[config.mk]
export PLATFORM = asap7
export DESIGN_NAME = spi_reg_slave
export DESIGN_NICKNAME = d
export VERILOG_FILES = /design/src/rtl/spi_pkg.sv /design/src/rtl/spi_sync_edge.sv /design/src/rtl/spi_reg_slave.sv
export SDC_FILE = /design/constraint.sdc
export NUM_CORES = 1
export LEC_CHECK = 0
export ABC_AREA = 1
export BUFFER_PORTS_ARGS = -buffer_cell BUFx2_ASAP7_75t_R
export CORE_ASPECT_RATIO = 0.8
export CORE_MARGIN = 1.5
export CORE_UTILIZATION = 63
export CORNER = WC
export CTS_BUF_LIST = BUFx4_ASAP7_75t_R BUFx8_ASAP7_75t_R BUFx16f_ASAP7_75t_R
export DETAILED_ROUTE_END_ITERATION = 8
export PLACE_DENSITY_LB_ADDON = 0.1
export SLEW_MARGIN = 20
export SYNTH_ARGS = -nofsm -noshare
export SYNTH_HDL_FRONTEND = slang
export SYNTH_SLANG_ARGS = --single-unit
[constraint.sdc]
# times in ps, capacitances in fF
create_clock -name clk -period 510 [get_ports clk]
set_clock_uncertainty 15 [all_clocks]
set_input_delay 25.5 -clock clk [delete_from_list [all_inputs] [get_ports clk]]
set_output_delay 25.5 -clock clk [all_outputs]
set_load 5 [all_outputs]
[src/rtl/spi_pkg.sv]
// Shared definitions for the SPI peripheral family: command layout,
// FSM state encoding and the default status byte.
package spi_pkg;

  localparam int CMD_READ_BIT = 7;
  localparam logic [7:0] STATUS_BYTE_DEFAULT = 8'hA5;

  typedef enum logic [1:0] {
    IDLE = 2'd0,
    CMD  = 2'd1,
    DATA = 2'd2
  } spi_state_e;

  // MSB-first shift-in of one serial bit.
  function automatic logic [7:0] shift_in(input logic [7:0] cur, input logic bit_i);
    return {cur[6:0], bit_i};
  endfunction

endpackage

[src/rtl/spi_sync_edge.sv]
// Two-flop synchronizer for an asynchronous pin plus single-cycle rise/fall
// pulses derived from the synchronized level.
module spi_sync_edge (
  input  logic clk,
  input  logic reset,
  input  logic din_i,
  output logic sync_o,
  output logic rise_o,
  output logic fall_o
);

  // [0] metastability stage, [1] synchronized level, [2] previous level
  logic [2:0] pipe_q;

  always_ff @(posedge clk) begin
    if (reset) begin
      pipe_q <= 3'b000;
    end else begin
      pipe_q <= {pipe_q[1:0], din_i};
    end
  end

  assign sync_o = pipe_q[1];
  assign rise_o = pipe_q[1] & ~pipe_q[2];
  assign fall_o = ~pipe_q[1] & pipe_q[2];

endmodule

[src/rtl/spi_reg_slave.sv]
// SPI mode-0 register-file responder: command byte selects read/write and
// start address, followed by an auto-incrementing burst of data bytes.
module spi_reg_slave
  import spi_pkg::*;
#(
  parameter int         ADDR_WIDTH  = 4,
  parameter logic [7:0] STATUS_BYTE = STATUS_BYTE_DEFAULT
) (
  input  logic                  clk,
  input  logic                  reset,
  input  logic                  spi_clk,
  input  logic                  cs,
  input  logic                  mosi,
  output logic                  miso,
  input  logic [ADDR_WIDTH-1:0] user_addr,
  output logic [7:0]            user_rdata,
  output logic                  wr_strobe,
  output logic [ADDR_WIDTH-1:0] wr_addr,
  output logic [7:0]            wr_data,
  output logic                  rx_done
);

  localparam int DEPTH = 2 ** ADDR_WIDTH;

  logic sck_sync, sck_rise, sck_fall;
  logic cs_sync, cs_rise, cs_fall;
  logic mosi_meta_q, mosi_sync_q;

  spi_state_e            state_q, state_d;
  logic [2:0]            bit_cnt_q, bit_cnt_d;
  logic [7:0]            rx_shift_q, rx_shift_d;
  logic [7:0]            tx_shift_q, tx_shift_d;
  logic [ADDR_WIDTH-1:0] addr_q, addr_d;
  logic                  rw_q, rw_d;

  logic [7:0]            regs_q [DEPTH];
  logic [7:0]            rx_byte;
  logic [ADDR_WIDTH-1:0] cmd_addr;
  logic                  byte_done;
  logic                  reg_we;

  logic                  wr_strobe_q;
  logic [ADDR_WIDTH-1:0] wr_addr_q;
  logic [7:0]            wr_data_q;
  logic                  rx_done_q;
  logic [7:0]            user_rdata_q;

  spi_sync_edge u_sck_sync (
    .clk    (clk),
    .reset  (reset),
    .din_i  (spi_clk),
    .sync_o (sck_sync),
    .rise_o (sck_rise),
    .fall_o (sck_fall)
  );

  spi_sync_edge u_cs_sync (
    .clk    (clk),
    .reset  (reset),
    .din_i  (cs),
    .sync_o (cs_sync),
    .rise_o (cs_rise),
    .fall_o (cs_fall)
  );

  // Same two-flop depth as the edge detectors so the MOSI level lines up with sck_rise.
  always_ff @(posedge clk) begin
    if (reset) begin
      mosi_meta_q <= 1'b0;
      mosi_sync_q <= 1'b0;
    end else begin
      mosi_meta_q <= mosi;
      mosi_sync_q <= mosi_meta_q;
    end
  end

  assign rx_byte  = shift_in(rx_shift_q, mosi_sync_q);
  assign cmd_addr = rx_byte[ADDR_WIDTH-1:0];

  always_ff @(posedge clk) begin
    if (reset) begin
      state_q    <= IDLE;
      bit_cnt_q  <= 3'd0;
      rx_shift_q <= 8'h00;
      tx_shift_q <= 8'h00;
      addr_q     <= '0;
      rw_q       <= 1'b0;
    end else begin
      state_q    <= state_d;
      bit_cnt_q  <= bit_cnt_d;
      rx_shift_q <= rx_shift_d;
      tx_shift_q <= tx_shift_d;
      addr_q     <= addr_d;
      rw_q       <= rw_d;
    end
  end

  always_comb begin
    state_d    = state_q;
    bit_cnt_d  = bit_cnt_q;
    rx_shift_d = rx_shift_q;
    tx_shift_d = tx_shift_q;
    addr_d     = addr_q;
    rw_d       = rw_q;
    byte_done  = 1'b0;
    reg_we     = 1'b0;

    case (state_q)
      IDLE: begin
        if (cs_fall) begin
          state_d    = CMD;
          tx_shift_d = STATUS_BYTE;
          bit_cnt_d  = 3'd0;
        end
      end
      default: begin
        if (cs_rise) begin
          // A partially received byte is simply dropped here.
          state_d   = IDLE;
          bit_cnt_d = 3'd0;
        end else if (sck_rise) begin
          rx_shift_d = rx_byte;
          bit_cnt_d  = bit_cnt_q + 3'd1;
          if (bit_cnt_q == 3'd7) begin
            byte_done = 1'b1;
            if (state_q == CMD) begin
              state_d = DATA;
              rw_d    = rx_byte[CMD_READ_BIT];
              if (rx_byte[CMD_READ_BIT]) begin
                tx_shift_d = regs_q[cmd_addr];
                addr_d     = cmd_addr + 1'b1;
              end else begin
                tx_shift_d = 8'h00;
                addr_d     = cmd_addr;
              end
            end else if (rw_q) begin
              tx_shift_d = regs_q[addr_q];
              addr_d     = addr_q + 1'b1;
            end else begin
              reg_we     = 1'b1;
              tx_shift_d = 8'h00;
              addr_d     = addr_q + 1'b1;
            end
          end
        end else if (sck_fall && bit_cnt_q != 3'd0) begin
          // Holding at bit_cnt 0 keeps a freshly loaded MSB on the line.
          tx_shift_d = {tx_shift_q[6:0], 1'b0};
        end
      end
    endcase
  end

  for (genvar gi = 0; gi < DEPTH; gi++) begin : g_reg
    always_ff @(posedge clk) begin
      if (reset) begin
        regs_q[gi] <= 8'h00;
      end else if (reg_we && addr_q == ADDR_WIDTH'(gi)) begin
        regs_q[gi] <= rx_byte;
      end
    end
  end

  always_ff @(posedge clk) begin
    if (reset) begin
      wr_strobe_q  <= 1'b0;
      wr_addr_q    <= '0;
      wr_data_q    <= 8'h00;
      rx_done_q    <= 1'b0;
      user_rdata_q <= 8'h00;
    end else begin
      wr_strobe_q  <= reg_we;
      rx_done_q    <= byte_done;
      user_rdata_q <= regs_q[user_addr];
      if (reg_we) begin
        wr_addr_q <= addr_q;
        wr_data_q <= rx_byte;
      end
    end
  end

  // The level itself is unused; only its edges drive the FSM.
  logic unused_sck_level;
  assign unused_sck_level = sck_sync & cs_sync;

  assign miso       = (state_q != IDLE) & tx_shift_q[7];
  assign user_rdata = user_rdata_q;
  assign wr_strobe  = wr_strobe_q;
  assign wr_addr    = wr_addr_q;
  assign wr_data    = wr_data_q;
  assign rx_done    = rx_done_q;

endmodule

# Word level (Yosys, flattened, before mapping)
# Memory sizes are Yosys's and may differ from the RTL's. A register that Yosys moved wholly into a read port is not among the register bits.
# Index checks and enable logic that the tools add are counted.
# classes
n_addsub,3
n_mul,0
div,0
n_lt_le_gt_ge,0
eq_ne,20
n_shift,0
muxes,96
bitwise,28
reduce_logical,32
# ops
op,count
2-to-1 mux 8 bit,25
2-to-1 mux 1 bit,57
== test 4 bit (second input constant),8
logical AND 1 bit,17
== test 4 x 3 -> 1 bit (second input constant),4
2-to-1 mux 4 bit,4
bitwise OR 1 bit,16
nonzero test 3 bit,5
2-to-1 mux 2 bit,6
2-to-1 mux 3 bit,4
AND reduction 4 bit,3
adder 4 x 1 -> 4 bit (second input constant),2
== test 4 x 2 -> 1 bit (second input constant),2
inverter 1 bit,7
AND 1 bit,5
AND reduction 5 bit,1
== test 4 x 1 -> 1 bit (second input constant),1
zero test 4 bit,1
OR reduction 4 bit,1
adder 3 x 1 -> 3 bit (second input constant),1
== test 3 bit (second input constant),1
inequality test 3 x 1 -> 1 bit (second input constant),1
AND reduction 3 bit,1
== test 2 x 1 -> 1 bit (second input constant),1
5 further kinds,5
# word_totals
register_bits,47
latchBits,0
ram_bits,128
romBits,0
inputBits,9
out_inout_bits,23
elab_cells,194
mem_count,1
# memory_table
memory,depth,word_bits,rd,rd_clocked_by_memory_dff,write_ports,line,rtl
regs_q,16,8,3,2,16,spi_reg_slave.sv:36,logic [7:0] regs_q [DEPTH];

# Longest topological paths before layout
# depth
word_depth,11
mapped_depth,11
ltp_nobuf,9

# By module
# Synthesis repeated with hierarchy kept, for this count alone.
# unflattened
cells_unflattened,1485
area_unflattened_um2,181.477
# by_module_without_submodules
mod,instances,cells_each,area_per_inst_um2,seq_area_each_um2
spi_reg_slave,1,1463,178.386,52.780
spi_sync_edge,2,11,1.545,0.875

# Worst setup path after synthesis
# OpenSTA, ideal clock, no wires.
# synth_timing
path_kind,register to register
from,reg state_q[0]
to,mem regs_q[7][0]
setup_time_ps,29.9
arrival_time_ps,415.0
t_required_ps,465.1
slack_ps,50.1
stages_incl_launch_ff,10
n_path_buf,2
period_less_slack_ps,459.9
path_cell_list,DFFHQNx1 -> NAND2x2 -> OA21x2 -> AND2x4 -> AND3x1 -> BUFx6f -> NAND2x2 -> BUFx3 -> OR3x1 -> OAI21x1
# synth_rtl
item,line,rtl
start: declaration,spi_reg_slave.sv:29,"spi_state_e state_q, state_d;"
start signal: assignment,spi_reg_slave.sv:89,state_q <= state_d;
end: declaration,spi_reg_slave.sv:36,

==> qor.txt <==
Setup crit start kind - flip-flop
Worst slew pin tran - 248 ps
Worst-Skew Late Latency - 165 ps
Max frequency - 2030 MHz
Flop2flop setup slack - 18 ps
Worst EP required - 628 ps
Count of cell types in the netlist - 29
Final Wtd Congestion - 0.617
Share of cells above drive strength 1 - 21.8%
Total gr overflow - 0
Initial Util - 64.0%
Critical Path Fanout Max - 21
Reg2Reg Launch Point - state_q[1]$_SDFFE_PP0P_
Drt wl/cell - 2.77 um
Cell count of the worst reg-to-reg path - 9
WL M4 - 662 um
Max cap viols - 0
WP data arrival - 610 ps
Via count - 13918
GRT Overall Usage - 13.9%
Drt initial violations - 318
CORE AREA - 279 um^2
Via/cell ratio - 8.44
RR Endpoint - regs_q[1][3]$_SDFFCE_PN0P_
Number of diodes - 0
Power per cell area - 4150 nW/um^2
Detailed placement HPWL - 3.13 mm
Clock transition at path regs - 25 ps
Post-route ant nets - 0
Class of the worst hold path - input port to flip-flop
First-pass GRT wire length - 6.87 mm
Slew Limit Fails - 0
VDD IR-drop max - 2.34 mV
DRC Markers - 0
Synth-to-layout area growth - 6.07%
Minimum clock period - 492 ps
CTS tree - done
RSZ-0062 raised after global routing - no
Die span in x - 21.8 um
Synthesized flop and latch total - 187
Final setup fails - 0
Nets@finish - 1535
Port bufs - 31
Worst Setup EP - regs_q[1][3]$_SDFFCE_PN0P_
P_leak - 2670 nW
Synth Instances - 1522
Most frequent cells in the layout - 222 x AO21x1, 215 x OAI21x1, 183 x DFFHQNx1, 134 x AOI21x1, 133 x OR3x1
Max Root-Sink Buffers - 2
Crit path from - state_q[1]$_SDFFE_PP0P_
CTS buffer count - 17
Warnings from Yosys - 1
Register area - 54.6 um^2
Die area - 394 um^2
Number of iterations in the first detailed-routing pass - 4
Critical Path Sink Type - flip-flop
Commonest non-fill, non-tap cell in the layout - AO21x1
Slew Limit Headroom - 22.4%
Crit Path Category - flip-flop to flip-flop
Htree depth - 4
Avg Inst Size Synth - 0.117 um^2
M3 wire length - 2.17 mm
Wire length on M2 - 1.68 mm
I/O Pins - 32
Area of the multi-input gates - 106 um^2
Cell Rows - 55
Synthesized area - 179 um^2
Largest net degree at the start of global routing - 49
Routed WL - 4.57 mm
Die Height - 18.1 um
Post-Syn Nets - 1531
Sequential share of the synthesized area - 30.5%
Fillers - 1460
Outcome - finished clean
Hold_ws - 11.6 ps
Clock sinks - 187
TNS Setup - 0 ps
Root buf cell - BUFx4
Final Hold Vio Count - 0
Final Cycle Share - 96.5%
Number of global-route vias before repair - 11979
-- worst min-delay path by stage --
stage / slack (ps) / depth (start not counted) / start / end
2_1_floorplan: 12 / 1 / reset / rx_done$_SDFF_PP0_
3_3_place_gp: 47 / 2 / cs / u_cs_sync.pipe_q[0]$_SDFF_PP0_
3_5_place_dp: 48 / 2 / spi_clk / u_sck_sync.pipe_q[0]$_SDFF_PP0_
4_1_cts: 5 / 7 / spi_clk / u_sck_sync.pipe_q[0]$_SDFF_PP0_
5_1_grt: 6 / 7 / cs / u_cs_sync.pipe_q[0]$_SDFF_PP0_
6_report: 12 / 7 / cs / u_cs_sync.pipe_q[0]$_SDFF_PP0_
-- flip-flops by register name (all words and copies together) (netlist names), named ones only --
register / count
mosi_meta_q: 1
bit_cnt_q: 3
wr_addr: 4
wr_data: 8
regs_q: 128
wr_strobe: 1
state_q: 2
rx_done: 1
tx_shift_q: 8
mosi_sync_q: 1
u_sck_sync.pipe_q: 3
rw_q: 1
user_rdata: 8
u_cs_sync.pipe_q: 3
addr_q: 4
rx_shift_q: 7
-- cells by family (layout without fill, tap and decap cells) --
family / Yosys count / in the layout / share of synthesized area, %
AOI/OAI and AO/OA: 689 / 689 / 40.9
xor gates and xnor gates: 2 / 2 / 0.180
buffers and inverters: 286 / 303 / 10.4
DFF: 187 / 187 / 30.5
and+or+nand+nor: 358 / 358 / 18.0
-- routing by layer --
layer,vias up,track usage [%]
M6,0,0
M7,-,0
M5,2,1.93
M4,86,4.18
M1,5166,-
M3,1146,27.4
M2,7518,34.2
-- report_power, final --
part	internal, mW	switching, mW	total, mW
logic	0.0264	0.0399	0.0684
registers	0.345	0.00137	0.347
clock network	0.215	0.155	0.370
-- layout make-up --
class	instances	share of cell area (%)
Inverter	134	3.22
Clock inverter	12	1.08
Multi-Input combinational cell	1049	55.8
Sequential cell	187	28.8
Clock buffer	20	3.16
Timing Repair Buffer	137	6.24
Tap cell	110	1.69
-- Yosys cell counts (all sizes together) --
cell type,count,area share (%)
DFFHQN,187,31
XOR2,2,0.18
AO21,231,11
AO32,1,0.065
NOR3,2,0.18
AOI221,3,0.34
INV,134,3.3
OAI22,8,0.65
OAI21,215,14
AOI21,134,8.8
OA211,9,0.59
OA22,2,0.16
AND3,10,0.49
AND2,32,1.7
OA21,83,4.7
OR3,133,6.5
OR4,1,0.057
BUF,152,7.0
AO221,1,0.082
NAND2,99,5.1
AOI211,2,0.20
NOR2,77,3.8
OR2,4,0.20
-- stage by stage --
| stage | instances | area (um^2) | power [mW] | worst slack [ps] | utilization (%) |
|---|---|---|---|---|---|
| 3_3_place_gp | 1581 | 178 | 0.422 | 16.0 | 64.0 |
| 2_1_floorplan | 1522 | 179 | 0.414 | 50.1 | - |
| 4_1_cts | 1646 | 189 | 0.783 | 2.63 | 67.8 |
| 6_report | 1649 | 189 | 0.785 | 17.7 | 67.9 |
| 5_1_grt | 1649 | 189 | 0.798 | 2.54 | 67.9 |
| 3_5_place_dp | 1583 | 179 | 0.423 | 3.34 | 64.1 |
-- what timing repair did --
action,4_1_cts,5_1_grt
hold endpoints to repair,46,0
hold buffers,31,0
gates resized for setup,3,8
pin swaps,0,1
setup endpoints to repair,21,102
setup buffers,0,3
-- worst max-delay path, cell delays in order, from the launching register on --
cell	delay (ps)
DFFHQNx1	93
NAND2x2	29
OA21x2	41
AND2x4	35
AND3x1	41
BUFx6f	44
NAND2x2	25
BUFx4f	54
OR3x1	59
OAI21x1	15
Power figures use the tool's default switching activity.
